## config.mk

```make
export PLATFORM = asap7
export DESIGN_NAME = fifo_flow_ctrl
export DESIGN_NICKNAME = d
export VERILOG_FILES = /design/src/rtl/fifo_flow_ctrl.sv
export SDC_FILE = /design/constraint.sdc
export NUM_CORES = 1
export LEC_CHECK = 0
export BUFFER_PORTS_ARGS = -buffer_cell BUFx2_ASAP7_75t_R
export CAP_MARGIN = 40
export CORE_ASPECT_RATIO = 1.5
export CORE_UTILIZATION = 55
export CORNER = TC
export DETAILED_ROUTE_END_ITERATION = 8
export GPL_ROUTABILITY_DRIVEN = 0
export GPL_TIMING_DRIVEN = 0
export PLACE_DENSITY = 0.76
export SYNTH_ARGS = -nofsm -noshare
export SYNTH_HDL_FRONTEND = slang
export SYNTH_SLANG_ARGS = --single-unit
```

## constraint.sdc

```tcl
# times in ps, capacitances in fF
create_clock -name clk -period 808 [get_ports clk]
set_clock_uncertainty 5 [all_clocks]
set_input_delay 40.4 -clock clk [delete_from_list [all_inputs] [get_ports clk]]
set_output_delay 40.4 -clock clk [all_outputs]
set_load 0.5 [all_outputs]
```

## src/rtl/fifo_flow_ctrl.sv

```systemverilog
// fifo_flow_ctrl
// Synchronous push/pop FIFO between a link-layer source and its consumer.
// Read and write pointers wrap around internally. An occupancy counter
// drives the status flags that are fed back to the source for flow control.
// Sticky error flags record any rejected push or pop.
//
// Ports:
//   clk          rising-edge system clock
//   reset_L      asynchronous active-low reset
//   push         write request; data_in is stored when the push is accepted
//   pop          read request; the word appears on data_out one cycle later
//   data_in      write data
//   data_out     registered read data; holds its value while no pop occurs
//   valid_out    data_out carries a word popped on the previous edge
//   count        occupancy, 0 .. 2**ADDR_WIDTH
//   full, empty  decodes of count
//   almost_full  count >= ALMOST_FULL_TH
//   almost_empty count <= ALMOST_EMPTY_TH
//   overflow     sticky: a push was rejected
//   underflow    sticky: a pop was rejected
module fifo_flow_ctrl #(
  parameter int DATA_WIDTH      = 10,
  parameter int ADDR_WIDTH      = 3,
  parameter int ALMOST_FULL_TH  = 6,
  parameter int ALMOST_EMPTY_TH = 2
) (
  input  logic                  clk,
  input  logic                  reset_L,
  input  logic                  push,
  input  logic                  pop,
  input  logic [DATA_WIDTH-1:0] data_in,
  output logic [DATA_WIDTH-1:0] data_out,
  output logic                  valid_out,
  output logic [ADDR_WIDTH:0]   count,
  output logic                  full,
  output logic                  empty,
  output logic                  almost_full,
  output logic                  almost_empty,
  output logic                  overflow,
  output logic                  underflow
);

  localparam int DEPTH = 1 << ADDR_WIDTH;
  localparam logic [ADDR_WIDTH:0] DEPTH_CNT = (ADDR_WIDTH+1)'(DEPTH);
  localparam logic [ADDR_WIDTH:0] AF_TH     = (ADDR_WIDTH+1)'(ALMOST_FULL_TH);
  localparam logic [ADDR_WIDTH:0] AE_TH     = (ADDR_WIDTH+1)'(ALMOST_EMPTY_TH);

  logic [DATA_WIDTH-1:0] mem [DEPTH];
  logic [ADDR_WIDTH-1:0] wr_ptr;
  logic [ADDR_WIDTH-1:0] rd_ptr;
  logic                  push_ok;
  logic                  pop_ok;

  // Status flags decode the registered count only.
  assign full         = (count == DEPTH_CNT);
  assign empty        = (count == {(ADDR_WIDTH+1){1'b0}});
  assign almost_full  = (count >= AF_TH);
  assign almost_empty = (count <= AE_TH);

  // Acceptance: a pop at full frees a slot in the same cycle, so push is still taken.
  // A pop at empty is always refused; there is no write-through bypass.
  always_comb begin
    push_ok = 1'b0;
    pop_ok  = 1'b0;
    if (pop && !empty) begin
      pop_ok = 1'b1;
    end else begin
      pop_ok = 1'b0;
    end
    if (push && (!full || pop_ok)) begin
      push_ok = 1'b1;
    end else begin
      push_ok = 1'b0;
    end
  end

  // Storage array: write-only port. No reset, because rows are never read before they are written.
  always_ff @(posedge clk) begin
    if (push_ok) begin
      mem[wr_ptr] <= data_in;
    end
  end

  // Pointers, occupancy, read data and sticky error flags.
  always_ff @(posedge clk or negedge reset_L) begin
    if (!reset_L) begin
      wr_ptr    <= {ADDR_WIDTH{1'b0}};
      rd_ptr    <= {ADDR_WIDTH{1'b0}};
      count     <= {(ADDR_WIDTH+1){1'b0}};
      data_out  <= {DATA_WIDTH{1'b0}};
      valid_out <= 1'b0;
      overflow  <= 1'b0;
      underflow <= 1'b0;
    end else begin
      if (push_ok) begin
        wr_ptr <= wr_ptr + ADDR_WIDTH'(1);
      end

      if (pop_ok) begin
        data_out  <= mem[rd_ptr];
        rd_ptr    <= rd_ptr + ADDR_WIDTH'(1);
        valid_out <= 1'b1;
      end else begin
        valid_out <= 1'b0;
      end

      case ({push_ok, pop_ok})
        2'b10:   count <= count + (ADDR_WIDTH+1)'(1);
        2'b01:   count <= count - (ADDR_WIDTH+1)'(1);
        default: count <= count;
      endcase

      if (push && !push_ok) begin
        overflow <= 1'b1;
      end
      if (pop && !pop_ok) begin
        underflow <= 1'b1;
      end
    end
  end

endmodule

```

==> results of run 1 <==
cells in the final DEF (no fill, tap or decap), types with 3 or more instances in the layout:
master | netlist | layout
XNOR2x2_ASAP7_75t_R | 4 | 4
OA21x2_ASAP7_75t_R | 23 | 23
TIEHIx1_ASAP7_75t_R | 1 | 23
OAI21x1_ASAP7_75t_R | 4 | 4
OA31x2_ASAP7_75t_R | 10 | 10
OR4x1_ASAP7_75t_R | 3 | 3
DFFASRHQNx1_ASAP7_75t_R | 23 | 23
OA211x2_ASAP7_75t_R | 25 | 25
BUFx6f_ASAP7_75t_R | 5 | 5
BUFx2_ASAP7_75t_R | 28 | 67
DFFHQNx1_ASAP7_75t_R | 80 | 80
OR3x1_ASAP7_75t_R | 12 | 12
AND2x2_ASAP7_75t_R | 8 | 8
AO21x1_ASAP7_75t_R | 105 | 105
NAND2x1_ASAP7_75t_R | 49 | 49
AND3x1_ASAP7_75t_R | 62 | 62
AND4x1_ASAP7_75t_R | 4 | 4
BUFx4_ASAP7_75t_R | 0 | 9
INVx1_ASAP7_75t_R | 94 | 94
NOR2x1_ASAP7_75t_R | 25 | 25
logic make-up after synthesis:
family / share of synthesized area
other: 0.000597
buffers and inverters: 0.103
flip-flops: 0.437
XOR/XNOR: 0.0111
adder cells (fa/ha/maj): 0.00278
AO/OA/AOI/OAI: 0.239
AND/OR/NAND/NOR: 0.206
final cells by class:
type	instances	area, sq um	share of cell area
multi-input combinational	344	33.7	0.408
sequential	103	32.0	0.388
inverter	95	4.17	0.0505
buffer	36	3.38	0.0410
tap	104	3.03	0.0368
timing repair buffer	39	2.84	0.0345
clock buffer	10	1.36	0.0164
tie	23	1.01	0.0122
clock inverter	6	0.991	0.0120
flip-flops by register name (all words and copies together) (netlist names):
name       cells
count          4
data_out      10
mem           80
overflow       1
rd_ptr         3
underflow      1
valid_out      1
wr_ptr         3
through the flow:
| step | instance area [sq um] | setup slack [ps] | power [W] |
|---|---|---|---|
| 6_report | 82.5 | 478 | 0.000776 |
| 4_1_cts | 82.3 | 479 | 0.000776 |
| 3_5_place_dp | 79.7 | 481 | 0.000689 |
| 5_1_grt | 82.5 | 464 | 0.000801 |
| 3_3_place_gp | 79.7 | 485 | 0.000683 |
| 2_1_floorplan | 74.3 | 503 | 0.000627 |
layer usage:
metal	up-vias	wire length, um	part of all wire	GRT usage
M7	-	0	0	0
M5	2	30	0.020	0.0246
M4	25	138	0.093	0.0175
M1	2024	-	-	-
M6	0	3	0.0020	0
M2	2737	528	0.36	0.216
M3	300	785	0.53	0.217
Yosys cell counts (2+ instances only):
cell type | instances | area share
AND2x2_ASAP7_75t_R | 8 | 0.0095
AND3x1_ASAP7_75t_R | 62 | 0.074
AND4x1_ASAP7_75t_R | 4 | 0.0056
AO21x1_ASAP7_75t_R | 105 | 0.13
BUFx12f_ASAP7_75t_R | 2 | 0.0072
BUFx2_ASAP7_75t_R | 28 | 0.028
BUFx6f_ASAP7_75t_R | 5 | 0.0099
DFFASRHQNx1_ASAP7_75t_R | 23 | 0.12
DFFHQNx1_ASAP7_75t_R | 80 | 0.32
INVx1_ASAP7_75t_R | 94 | 0.056
NAND2x1_ASAP7_75t_R | 49 | 0.058
NOR2x1_ASAP7_75t_R | 25 | 0.030
OA211x2_ASAP7_75t_R | 25 | 0.040
OA21x2_ASAP7_75t_R | 23 | 0.032
OA31x2_ASAP7_75t_R | 10 | 0.030
OAI21x1_ASAP7_75t_R | 4 | 0.0064
OR2x2_ASAP7_75t_R | 2 | 0.0024
OR3x1_ASAP7_75t_R | 12 | 0.014
OR4x1_ASAP7_75t_R | 3 | 0.0042
XNOR2x2_ASAP7_75t_R | 4 | 0.0087
power groups by stage:
stage / sequential (W) / clock [W] / combinational, W
after global placement: 0.000323 / 0 / 0.000361
after detailed placement: 0.000323 / 0 / 0.000365
final: 0.000316 / 0.0000921 / 0.000368
after CTS: 0.000316 / 0.0000927 / 0.000367
after global routing: 0.000320 / 0.0000962 / 0.000385
after floorplan: 0.000318 / 0 / 0.000309
worst max path at each step:
stage	startpoint	endpoint	slack, ps	cells after the start
2_1_floorplan	count[2]$_DFFE_PN0P_	count[2]$_DFFE_PN0P_	503	8
4_1_cts	count[1]$_DFFE_PN0P_	count[2]$_DFFE_PN0P_	479	8
6_report	count[1]$_DFFE_PN0P_	count[2]$_DFFE_PN0P_	478	8
3_5_place_dp	count[2]$_DFFE_PN0P_	count[2]$_DFFE_PN0P_	481	8
3_3_place_gp	count[3]$_DFFE_PN0P_	count[2]$_DFFE_PN0P_	485	8
5_1_grt	count[3]$_DFFE_PN0P_	count[2]$_DFFE_PN0P_	464	8
worst max-delay path: stages, from the launching register on:
cell                     delay (ps)
DFFASRHQNx1_ASAP7_75t_R          65
BUFx6f_ASAP7_75t_R               26
NAND3x2_ASAP7_75t_R              28
OA211x2_ASAP7_75t_R              34
BUFx2_ASAP7_75t_R                25
FAx1_ASAP7_75t_R                 33
OR4x1_ASAP7_75t_R                50
NAND2x1_ASAP7_75t_R              15
AO221x1_ASAP7_75t_R              28
==> metrics.txt, run 1 <==
# TYPE chip_impl_metric gauge
chip_impl_info{name="synth_flop_cell",value="DFFHQNx1_ASAP7_75t_R"} 1
chip_impl_info{name="clk_root_buffer_cell",value="BUFx4_ASAP7_75t_R"} 1
chip_impl_metric{name="routed_wirelength",unit="mm"} 1.49
chip_impl_metric{name="fillCellCount",unit=""} 743
chip_impl_metric{name="ys_async_sr_fraction",unit=""} 0.223
chip_impl_metric{name="post_cts_resized",unit=""} 0
chip_impl_metric{name="period_share",unit=""} 0.408
chip_impl_metric{name="std_cell_rows",unit=""} 52
chip_impl_metric{name="core_area",unit="sq um"} 132
chip_impl_metric{name="starting_density",unit=""} 0.556
chip_impl_metric{name="fin_hold_ws",unit="ps"} 2.76
chip_impl_metric{name="synthesized_netlist_cell_count",unit=""} 579
chip_impl_info{name="crit-reg2reg-launch",value="count[1]$_DFFE_PN0P_"} 1
chip_impl_metric{name="worstPathRequired",unit="ps"} 854
chip_impl_metric{name="num_vias",unit=""} 5088
chip_impl_metric{name="hpwlAfterDp",unit="mm"} 1.11
chip_impl_info{name="min-delay-path-class",value="input port to flip-flop"} 1
chip_impl_metric{name="fin_tns_setup",unit="ps"} 0
chip_impl_metric{name="post-route-drc-count",unit=""} 0
chip_impl_metric{name="grt_overflow",unit=""} 0
chip_impl_metric{name="ff2ff_setup_slack",unit="ps"} 478
chip_impl_metric{name="placed_cells",unit=""} 738
chip_impl_metric{name="worst_setup_hold_path_clk_slew",unit="ps"} 31
chip_impl_metric{name="io_buffers",unit=""} 33
chip_impl_metric{name="viasPerCell",unit=""} 6.69
chip_impl_metric{name="diodes",unit=""} 0
chip_impl_metric{name="grt_max_degree",unit=""} 24
chip_impl_metric{name="finish.net_count",unit=""} 666
chip_impl_info{name="grt_setup_unrepaired",value="no"} 1
chip_impl_metric{name="die_height",unit="um"} 16.1
chip_impl_metric{name="logic_gate_share_of_total_power",unit=""} 0.474
chip_impl_metric{name="pin_count",unit=""} 35
chip_impl_info{name="outcome",value="finished clean"} 1
chip_impl_metric{name="max-cap-violations",unit=""} 0
chip_impl_metric{name="report.final.hold_viol_count",unit=""} 0
chip_impl_metric{name="cts.repair_timing.setup_buffer_count",unit=""} 0
chip_impl_metric{name="clock.fmax",unit="MHz"} 3030
chip_impl_metric{name="timing.final.crit_period",unit="ps"} 330
chip_impl_metric{name="mappedNetlistArea",unit="sq um"} 73.3
chip_impl_metric{name="share_clk_of_total_power",unit=""} 0.119
chip_impl_metric{name="min_delay_path_depth",unit=""} 2
chip_impl_metric{name="slew_headroom",unit=""} 0.677
chip_impl_metric{name="clock_tree.buffer_depth",unit=""} 2
chip_impl_metric{name="ys_types",unit=""} 31
chip_impl_metric{name="syn_avg_cell_area",unit="sq um"} 0.127
chip_impl_metric{name="powerDensity",unit="nW/um^2"} 9400
chip_impl_metric{name="floorplan.die_area",unit="sq um"} 184
chip_impl_info{name="cp-end-kind",value="flip-flop"} 1
chip_impl_metric{name="gr-usage-all-layers",unit=""} 0.0983
chip_impl_metric{name="synth.yosys.warnings",unit=""} 1
chip_impl_metric{name="static-leakage-power",unit="nW"} 63.5
chip_impl_metric{name="numCtsBuffers",unit=""} 9
chip_impl_metric{name="netSwitchingFraction",unit=""} 0.362
chip_impl_metric{name="sequential_to_total_area_share_from_yosys_stat",unit=""} 0.437
chip_impl_metric{name="antenna_violating_nets_post_route",unit=""} 0
chip_impl_metric{name="final_layout_size_suffix_gt1_frac",unit=""} 0.253
chip_impl_metric{name="syn_to_final_growth",unit="%"} 12.5
chip_impl_info{name="setup.worst_path.start_class",value="flip-flop"} 1
chip_impl_info{name="cts_tree",value="done"} 1
chip_impl_info{name="worstSetupPathType",value="flip-flop to flip-flop"} 1
chip_impl_metric{name="wire_per_inst",unit="um"} 1.96
chip_impl_metric{name="setup_viol_count_final",unit=""} 0
chip_impl_metric{name="cp_data_arrival_time",unit="ps"} 375
chip_impl_metric{name="power.ir.vdd_worst",unit="V"} 0.00278
chip_impl_metric{name="finish.cell_count_without_fillers",unit=""} 760
chip_impl_metric{name="clock_tree.htree_level_count",unit=""} 3
chip_impl_metric{name="wire_length_of_the_first_global_routing_pass",unit="mm"} 2.31
chip_impl_info{name="hold_worst_path_end",value="mem[0][4]$_DFFE_PP_"} 1
chip_impl_metric{name="cts-hold-fix-buffers",unit=""} 3
chip_impl_metric{name="clkLatencyLatePin",unit="ps"} 68
chip_impl_metric{name="dr.pass1.iters",unit=""} 4
chip_impl_metric{name="cts.sink_count",unit=""} 103
chip_impl_metric{name="final_max_slew_viol_count",unit=""} 0
chip_impl_metric{name="post-route-util",unit=""} 0.625
chip_impl_metric{name="ys_seq_elements",unit=""} 103
chip_impl_metric{name="pwr-share-seq",unit=""} 0.407
chip_impl_metric{name="internal_power",unit="W"} 0.000495
chip_impl_metric{name="reg2regPathDepth",unit=""} 8
chip_impl_metric{name="grt_pass1_vias",unit=""} 4661
chip_impl_metric{name="max_slew.worst_pin.slew",unit="ps"} 104
chip_impl_metric{name="critical_path.max_fanout",unit=""} 8
chip_impl_metric{name="p_sw",unit="W"} 0.000281
chip_impl_info{name="critical_path.reg2reg.endpoint",value="count[2]$_DFFE_PN0P_"} 1
chip_impl_metric{name="drt-initial-drc-count",unit=""} 148
chip_impl_info{name="min-delay-start",value="data_in[4]"} 1
chip_impl_metric{name="floorplan.die.width",unit="um"} 11.4
No activity file was read; power rests on OpenSTA's default activity.
==> run 2: changes to the inputs <==
ABC_AREA = 1   (was unset)
PLACE_DENSITY = 0.79   (was 0.76)
clock period = 292 ps   (was 808 ps; I/O delays follow)
==> run 2 against run 1 <==
Clock power rose to 2.6 times the previous value. Worst setup slack got worse by 470 ps. Synthesized area increased by 10%. Highest routed layer is now M5. Critical endpoint is now mem[2][1]$_DFFE_PP_.
==> metrics.txt, run 2 <==
# TYPE chip_impl_metric gauge
chip_impl_metric{name="drt-initial-drc-count",unit=""} 154
chip_impl_metric{name="finish.net_count",unit=""} 738
chip_impl_metric{name="ys_seq_elements",unit=""} 103
chip_impl_info{name="grt_setup_unrepaired",value="no"} 1
chip_impl_metric{name="dr.pass1.iters",unit=""} 4
chip_impl_metric{name="syn_to_final_growth",unit="%"} 14.0
chip_impl_metric{name="ff2ff_setup_slack",unit="ps"} 7
chip_impl_metric{name="powerDensity",unit="nW/um^2"} 27000
chip_impl_metric{name="place_worst_setup_slack",unit="ps"} -47.3
chip_impl_metric{name="max_slew.worst_pin.slew",unit="ps"} 113
chip_impl_metric{name="core_area",unit="sq um"} 144
chip_impl_info{name="synth_flop_cell",value="DFFHQNx1_ASAP7_75t_R"} 1
chip_impl_metric{name="synth.yosys.warnings",unit=""} 1
chip_impl_metric{name="wl_m2",unit="um"} 581
chip_impl_info{name="min-delay-path-class",value="input port to flip-flop"} 1
chip_impl_metric{name="seqCellArea",unit="sq um"} 32.0
chip_impl_metric{name="wire_length_on_m4",unit="um"} 139
chip_impl_info{name="cts_tree",value="done"} 1
chip_impl_info{name="regMostFlops",value="mem"} 1
chip_impl_metric{name="die_height",unit="um"} 16.9
chip_impl_metric{name="synthesized_netlist_cell_count",unit=""} 618
chip_impl_info{name="setup.worst_path.start_class",value="flip-flop"} 1
chip_impl_metric{name="grt_overflow",unit=""} 0
chip_impl_metric{name="largest_register_ffs",unit=""} 80
chip_impl_metric{name="fin_hold_ws",unit="ps"} 3.30
chip_impl_metric{name="wire_length_of_the_first_global_routing_pass",unit="mm"} 2.81
chip_impl_metric{name="final_max_slew_viol_count",unit=""} 0
chip_impl_metric{name="clock_tree.htree_level_count",unit=""} 3
chip_impl_metric{name="num_vias",unit=""} 5696
chip_impl_metric{name="setup_ws",unit="ps"} 6.91
chip_impl_metric{name="std_cell_rows",unit=""} 54
chip_impl_info{name="cp_slowest_cell",value="DFFASRHQNx1_ASAP7_75t_R"} 1
chip_impl_metric{name="mappedNetlistArea",unit="sq um"} 81.0
chip_impl_metric{name="critical_path.max_fanout",unit=""} 10
chip_impl_metric{name="power.ir.vdd_worst",unit="V"} 0.00886
chip_impl_metric{name="final_layout_size_suffix_gt1_frac",unit=""} 0.306
chip_impl_metric{name="gr-usage-all-layers",unit=""} 0.114
chip_impl_metric{name="numCtsBuffers",unit=""} 9
chip_impl_metric{name="routed_wirelength",unit="mm"} 1.80
chip_impl_metric{name="ys_types",unit=""} 31
chip_impl_metric{name="wl_m3",unit="mm"} 1.02
chip_impl_info{name="timing.critical_path.cells",value="BUFx3 -> INVx2 -> NOR2x1 -> NAND2x1 -> OAI21x1 -> OR3x1 -> BUFx3 -> OAI21x1"} 1
chip_impl_metric{name="diodes",unit=""} 0
chip_impl_info{name="mostFrequentLayoutCells",value="124 x OAI21x1_ASAP7_75t_R, 82 x BUFx2_ASAP7_75t_R, 80 x INVx1_ASAP7_75t_R, 80 x DFFHQNx1_ASAP7_75t_R, 43 x OA21x2_ASAP7_75t_R"} 1
chip_impl_metric{name="post-route-util",unit=""} 0.641
chip_impl_info{name="worstSetupPathType",value="flip-flop to flip-flop"} 1
chip_impl_info{name="highest_signal_layer_in_the_routed_design",value="M5"} 1
chip_impl_metric{name="antenna_violating_nets_post_route",unit=""} 0
chip_impl_info{name="layout_commonest_cell",value="OAI21x1_ASAP7_75t_R"} 1
chip_impl_info{name="synth.top_cells.by_area",value="DFFHQNx1_ASAP7_75t_R 29%, OAI21x1_ASAP7_75t_R 18%, DFFASRHQNx1_ASAP7_75t_R 11%"} 1
chip_impl_metric{name="pin_count",unit=""} 35
chip_impl_metric{name="io_buffers",unit=""} 34
chip_impl_metric{name="worst_setup_hold_path_clk_slew",unit="ps"} 32
chip_impl_metric{name="clock.fmax",unit="MHz"} 3510
chip_impl_metric{name="sequential_to_total_area_share_from_yosys_stat",unit=""} 0.396
chip_impl_metric{name="static-leakage-power",unit="nW"} 69.5
chip_impl_metric{name="slowest_delay",unit="ps"} 60
chip_impl_metric{name="grt_max_degree",unit=""} 24
chip_impl_metric{name="multiInputGateArea",unit="sq um"} 40.4
chip_impl_info{name="path_delay_family",value="buffers and inverters"} 1
chip_impl_metric{name="setup_viol_count_final",unit=""} 0
chip_impl_info{name="yosys.cell_count.top_type",value="OAI21x1_ASAP7_75t_R"} 1
chip_impl_metric{name="period_share",unit=""} 0.976
chip_impl_info{name="reg.largest.list",value="mem x80, data_out x10, count x4"} 1
chip_impl_info{name="outcome",value="finished clean"} 1
chip_impl_metric{name="ys_async_sr_fraction",unit=""} 0.223
chip_impl_metric{name="hpwlAfterDp",unit="mm"} 1.37
chip_impl_metric{name="floorplan.die.width",unit="um"} 11.9
chip_impl_info{name="synth.largest_area_cell",value="DFFHQNx1_ASAP7_75t_R"} 1
chip_impl_metric{name="report.final.hold_viol_count",unit=""} 0
chip_impl_metric{name="starting_density",unit=""} 0.562
chip_impl_info{name="synth.cells.most_frequent",value="124 x OAI21x1_ASAP7_75t_R, 80 x DFFHQNx1_ASAP7_75t_R, 80 x INVx1_ASAP7_75t_R"} 1
chip_impl_metric{name="critical_path_buf_inv_count",unit=""} 3
chip_impl_metric{name="clock_tree.buffer_depth",unit=""} 2
chip_impl_info{name="clk_root_buffer_cell",value="BUFx4_ASAP7_75t_R"} 1
chip_impl_metric{name="grt_pass1_vias",unit=""} 5353
chip_impl_metric{name="viasPerCell",unit=""} 6.81
chip_impl_metric{name="clkLatencyLatePin",unit="ps"} 68
chip_impl_metric{name="post-route-drc-count",unit=""} 0
chip_impl_metric{name="slew_headroom",unit=""} 0.646
chip_impl_metric{name="cts.sink_count",unit=""} 103
chip_impl_metric{name="timing.final.crit_period",unit="ps"} 285
chip_impl_metric{name="worstPathRequired",unit="ps"} 338
chip_impl_metric{name="yosysTopAreaCellShare",unit=""} 0.288
chip_impl_metric{name="fillCellCount",unit=""} 746
chip_impl_metric{name="wire_per_inst",unit="um"} 2.15
chip_impl_info{name="cp-end-kind",value="flip-flop"} 1
chip_impl_metric{name="cp_data_arrival_time",unit="ps"} 331
chip_impl_metric{name="max-cap-violations",unit=""} 0
chip_impl_metric{name="p_total",unit="W"} 0.00249
chip_impl_metric{name="syn_avg_cell_area",unit="sq um"} 0.131
chip_impl_metric{name="floorplan.die_area",unit="sq um"} 201
==> run 2: cell count changes in the layout (fill, tap and decap cells not counted), moves of 20 or more <==
cell / change
OAI21x1_ASAP7_75t_R: +120
AND3x1_ASAP7_75t_R: -50
OR3x1_ASAP7_75t_R: +23
AO21x1_ASAP7_75t_R: -68
OA211x2_ASAP7_75t_R: -25
OA21x2_ASAP7_75t_R: +20
==> run 2: what timing repair did <==
action	CTS	global route
setup buffers	6	5
resized for setup	0	2
setup endpoints to repair	81	20
cloned	0	1
hold endpoints to repair	84	0
hold buffers	26	0
pin swaps	1	3
==> run 2: logic make-up after synthesis <==
logic type	Yosys count	share of synthesized area
compound gates	213	0.286
simple gates	159	0.196
buf+inv	134	0.106
flops	103	0.396
xor+xnor	7	0.0140
fa+ha+maj	1	0.00252
other cells	1	0.000540
==> run 2: report_power, final <==
group / leakage (nW) / switching [W] / internal [W] / total [W]
registers: 22.4 / 0.000126 / 0.000765 / 0.000890
clock network: 2.14 / 0.000142 / 0.0000945 / 0.000237
logic: 45.0 / 0.000774 / 0.000592 / 0.00137
total: 69.5 / 0.00104 / 0.00145 / 0.00249
==> run 2: layout make-up <==
class                           instances  area share
Buffer                                 42      0.0470
Clock buffer                           12      0.0152
Clock inverter                          4     0.00363
Inverter                               92      0.0461
Multi-Input combinational cell        380       0.438
Sequential cell                       103       0.347
Tap cell                              108      0.0341
Tie cell                               23      0.0109
Timing Repair Buffer                   72      0.0586
==> run 2: layer usage <==
metal | up-vias | GRT usage
M3 | 280 | 0.261
M5 | 0 | 0.0329
M4 | 41 | 0.0188
M6 | 0 | 0
M7 | - | 0
M1 | 2208 | -
M2 | 3167 | 0.233
==> run 2: worst register-to-register path: cells and delay by family, from the launching register on <==
family          cells  stage delay (ps)
compound gates      2               46
buf+inv             3               80
flops               1               60
simple gates        3               76
==> run 2: path summary, 6_finish.rpt <==
check,endpoint,startpoint,cells after the start
min,underflow$_DFFE_PN0P_,pop,4
max,mem[2][1]$_DFFE_PP_,count[2]$_DFFE_PN0P_,8
min in group asynchronous,valid_out$_DFF_PN0_,reset_L,5
max reg2reg,mem[2][1]$_DFFE_PP_,count[2]$_DFFE_PN0P_,8
max in group asynchronous,wr_ptr[0]$_DFFE_PN0P_,reset_L,5
min reg2reg,mem[5][2]$_DFFE_PP_,mem[5][2]$_DFFE_PP_,3
==> run 2: stage by stage <==
stage,cells,area (sq um),TNS [ps]
CTS,830,91.8,0
global route,836,92.4,0
finish,836,92.4,0
global placement,782,87.6,-217
detailed placement,782,87.6,-327
floorplan,640,82.0,-21.4
==> run 3: changes to the inputs <==
ABC_AREA = unset   (was 1)
==> run 3 against run 2 <==
The flow now finishes with violations (negative hold slack). Routed wire length shrank 17%. Fmax decreased by 1.3%. Clock power fell by 6%. Critical endpoint is now count[2]$_DFFE_PN0P_. Largest cell class unchanged.
==> metrics.txt, run 3 (synthesized netlist as in run 1, its figures left out) <==
# TYPE chip_impl_metric gauge
chip_impl_info{name="outcome",value="finished with violations"} 1
chip_impl_info{name="failing_checks",value="negative hold slack"} 1
chip_impl_metric{name="fin_hold_ws",unit="ps"} -1.31
chip_impl_metric{name="std_cell_rows",unit=""} 52
chip_impl_info{name="cp-end-kind",value="flip-flop"} 1
chip_impl_metric{name="timing.final.crit_period",unit="ps"} 289
chip_impl_metric{name="core_area",unit="sq um"} 132
chip_impl_info{name="worstSetupPathType",value="flip-flop to flip-flop"} 1
chip_impl_metric{name="grt_overflow",unit=""} 0
chip_impl_metric{name="worstPathRequired",unit="ps"} 337
chip_impl_metric{name="viasPerCell",unit=""} 6.66
chip_impl_metric{name="hpwlAfterDp",unit="mm"} 1.09
chip_impl_metric{name="num_vias",unit=""} 5234
chip_impl_metric{name="m4_grt_util",unit=""} 0.0192
chip_impl_info{name="layout_commonest_cell",value="AO21x1_ASAP7_75t_R"} 1
chip_impl_info{name="reg.largest.list",value="mem x80, data_out x10, count x4"} 1
chip_impl_info{name="clk_root_buffer_cell",value="BUFx4_ASAP7_75t_R"} 1
chip_impl_metric{name="report.final.hold_viol_count",unit=""} 4
chip_impl_metric{name="floorplan.die.width",unit="um"} 11.4
chip_impl_metric{name="slew_headroom",unit=""} 0.663
chip_impl_metric{name="post-route-drc-count",unit=""} 0
chip_impl_metric{name="critical_path.max_fanout",unit=""} 7
chip_impl_metric{name="diodes",unit=""} 0
chip_impl_metric{name="final_layout_size_suffix_gt1_frac",unit=""} 0.283
chip_impl_metric{name="finish.net_count",unit=""} 692
chip_impl_metric{name="grt_max_degree",unit=""} 24
chip_impl_metric{name="clock.fmax",unit="MHz"} 3460
chip_impl_metric{name="largest_register_ffs",unit=""} 80
chip_impl_metric{name="pin_count",unit=""} 35
chip_impl_info{name="cts_tree",value="done"} 1
chip_impl_metric{name="drt-initial-drc-count",unit=""} 95
chip_impl_metric{name="period_share",unit=""} 0.989
chip_impl_metric{name="static-leakage-power",unit="nW"} 65.3
chip_impl_metric{name="grt_pass1_vias",unit=""} 4753
chip_impl_metric{name="p_total",unit="W"} 0.00214
chip_impl_metric{name="starting_density",unit=""} 0.556
chip_impl_info{name="min-delay-path-class",value="input port to async pin"} 1
chip_impl_metric{name="numCtsBuffers",unit=""} 9
chip_impl_metric{name="final_max_slew_viol_count",unit=""} 0
chip_impl_info{name="regMostFlops",value="mem"} 1
chip_impl_metric{name="clkLatencyLatePin",unit="ps"} 67
chip_impl_metric{name="fin_tns_setup",unit="ps"} 0
chip_impl_metric{name="dr.pass1.iters",unit=""} 4
chip_impl_metric{name="routed_wirelength",unit="mm"} 1.50
chip_impl_metric{name="setup_viol_count_final",unit=""} 0
chip_impl_info{name="grt_setup_unrepaired",value="yes"} 1
chip_impl_metric{name="max-cap-violations",unit=""} 0
chip_impl_metric{name="wire_length_of_the_first_global_routing_pass",unit="mm"} 2.35
chip_impl_metric{name="wire_per_inst",unit="um"} 1.90
chip_impl_info{name="setup.worst_path.start_class",value="flip-flop"} 1
chip_impl_metric{name="max_slew.worst_pin.slew",unit="ps"} 108
chip_impl_info{name="grt_busiest_layer",value="M3"} 1
chip_impl_metric{name="use_m3",unit=""} 0.219
chip_impl_metric{name="clock_tree.buffer_depth",unit=""} 2
chip_impl_metric{name="floorplan.die_area",unit="sq um"} 184
chip_impl_metric{name="gr-usage-m2",unit=""} 0.212
chip_impl_metric{name="io_buffers",unit=""} 33
chip_impl_metric{name="power.ir.vdd_worst",unit="V"} 0.00734
chip_impl_metric{name="clock_tree.htree_level_count",unit=""} 3
chip_impl_metric{name="powerDensity",unit="nW/um^2"} 25500
chip_impl_info{name="mostFrequentLayoutCells",value="105 x AO21x1_ASAP7_75t_R, 93 x INVx1_ASAP7_75t_R, 87 x BUFx2_ASAP7_75t_R"} 1
chip_impl_metric{name="syn_to_final_growth",unit="%"} 14.3
chip_impl_metric{name="die_height",unit="um"} 16.1
chip_impl_metric{name="cp_data_arrival_time",unit="ps"} 334
chip_impl_metric{name="cts.sink_count",unit=""} 103
chip_impl_metric{name="antenna_violating_nets_post_route",unit=""} 0
chip_impl_metric{name="ff2ff_setup_slack",unit="ps"} 3
chip_impl_metric{name="gr-usage-all-layers",unit=""} 0.0992
chip_impl_metric{name="worst_setup_hold_path_clk_slew",unit="ps"} 31
[run 3: worst max-delay path: stages (launching register included)]
cell and delay, ps:
DFFASRHQNx1_ASAP7_75t_R 65, BUFx6f_ASAP7_75t_R 24, BUFx3_ASAP7_75t_R 23, INVx1_ASAP7_75t_R 23
FAx1_ASAP7_75t_R 37, OR4x1_ASAP7_75t_R 50, NAND2x1_ASAP7_75t_R 15, AO221x1_ASAP7_75t_R 29
[run 3: metrics by stage]
step	area [sq um]	cells	setup slack (ps)	utilization
floorplan	74.4	601	-5.72	-
global placement	79.8	738	-22.0	0.605
detailed placement	79.8	738	-25.7	0.605
CTS	83.8	786	1.14	0.635
global route	83.8	786	-5.10	0.636
finish	83.8	786	3.24	0.636
[run 3: power breakdown]
part	switching (W)	internal, W
combinational	0.000521	0.000523
clock	0.000141	0.0000817
sequential	0.000111	0.000762
[run 3: area by class of cell]
cell class,instances,area [sq um]
Inverter,95,4.18
Tap cell,104,3.03
Tie cell,23,1.01
Clock buffer,11,1.20
Buffer,35,3.31
Multi-Input combinational cell,344,33.7
Sequential cell,103,32.0
Clock inverter,5,0.408
Fill cell,685,48.1
Timing Repair Buffer,66,4.97
[run 3: metal layers]
metal / part of all wire / vias up / routed length, um
M7: 0 / - / 0
M6: 0 / 0 / 0
M5: 0.029 / 0 / 43
M4: 0.091 / 42 / 136
M3: 0.53 / 324 / 788
M2: 0.35 / 2792 / 529
M1: - / 2076 / -
[run 3: worst paths after layout]
check                                                to  cells past startpoint                  from
worst max register to register     count[2]$_DFFE_PN0P_                      7  count[1]$_DFFE_PN0P_
worst min register to register      mem[7][0]$_DFFE_PP_                      2   mem[7][0]$_DFFE_PP_
min in group clk                    mem[5][9]$_DFFE_PP_                      4            data_in[9]
max in group asynchronous       data_out[2]$_DFFE_PN0P_                      4               reset_L
worst max-delay path               count[2]$_DFFE_PN0P_                      7  count[1]$_DFFE_PN0P_
worst min-delay path               overflow$_DFFE_PN0P_                      4               reset_L
[run 3: repair_timing]
action	4_1_cts	5_1_grt
setup buffers	7	0
hold buffers	26	0
resized for setup	0	2
endpoints found under the setup margin	1	8
hold endpoints to repair	106	0
pin swaps	5	6
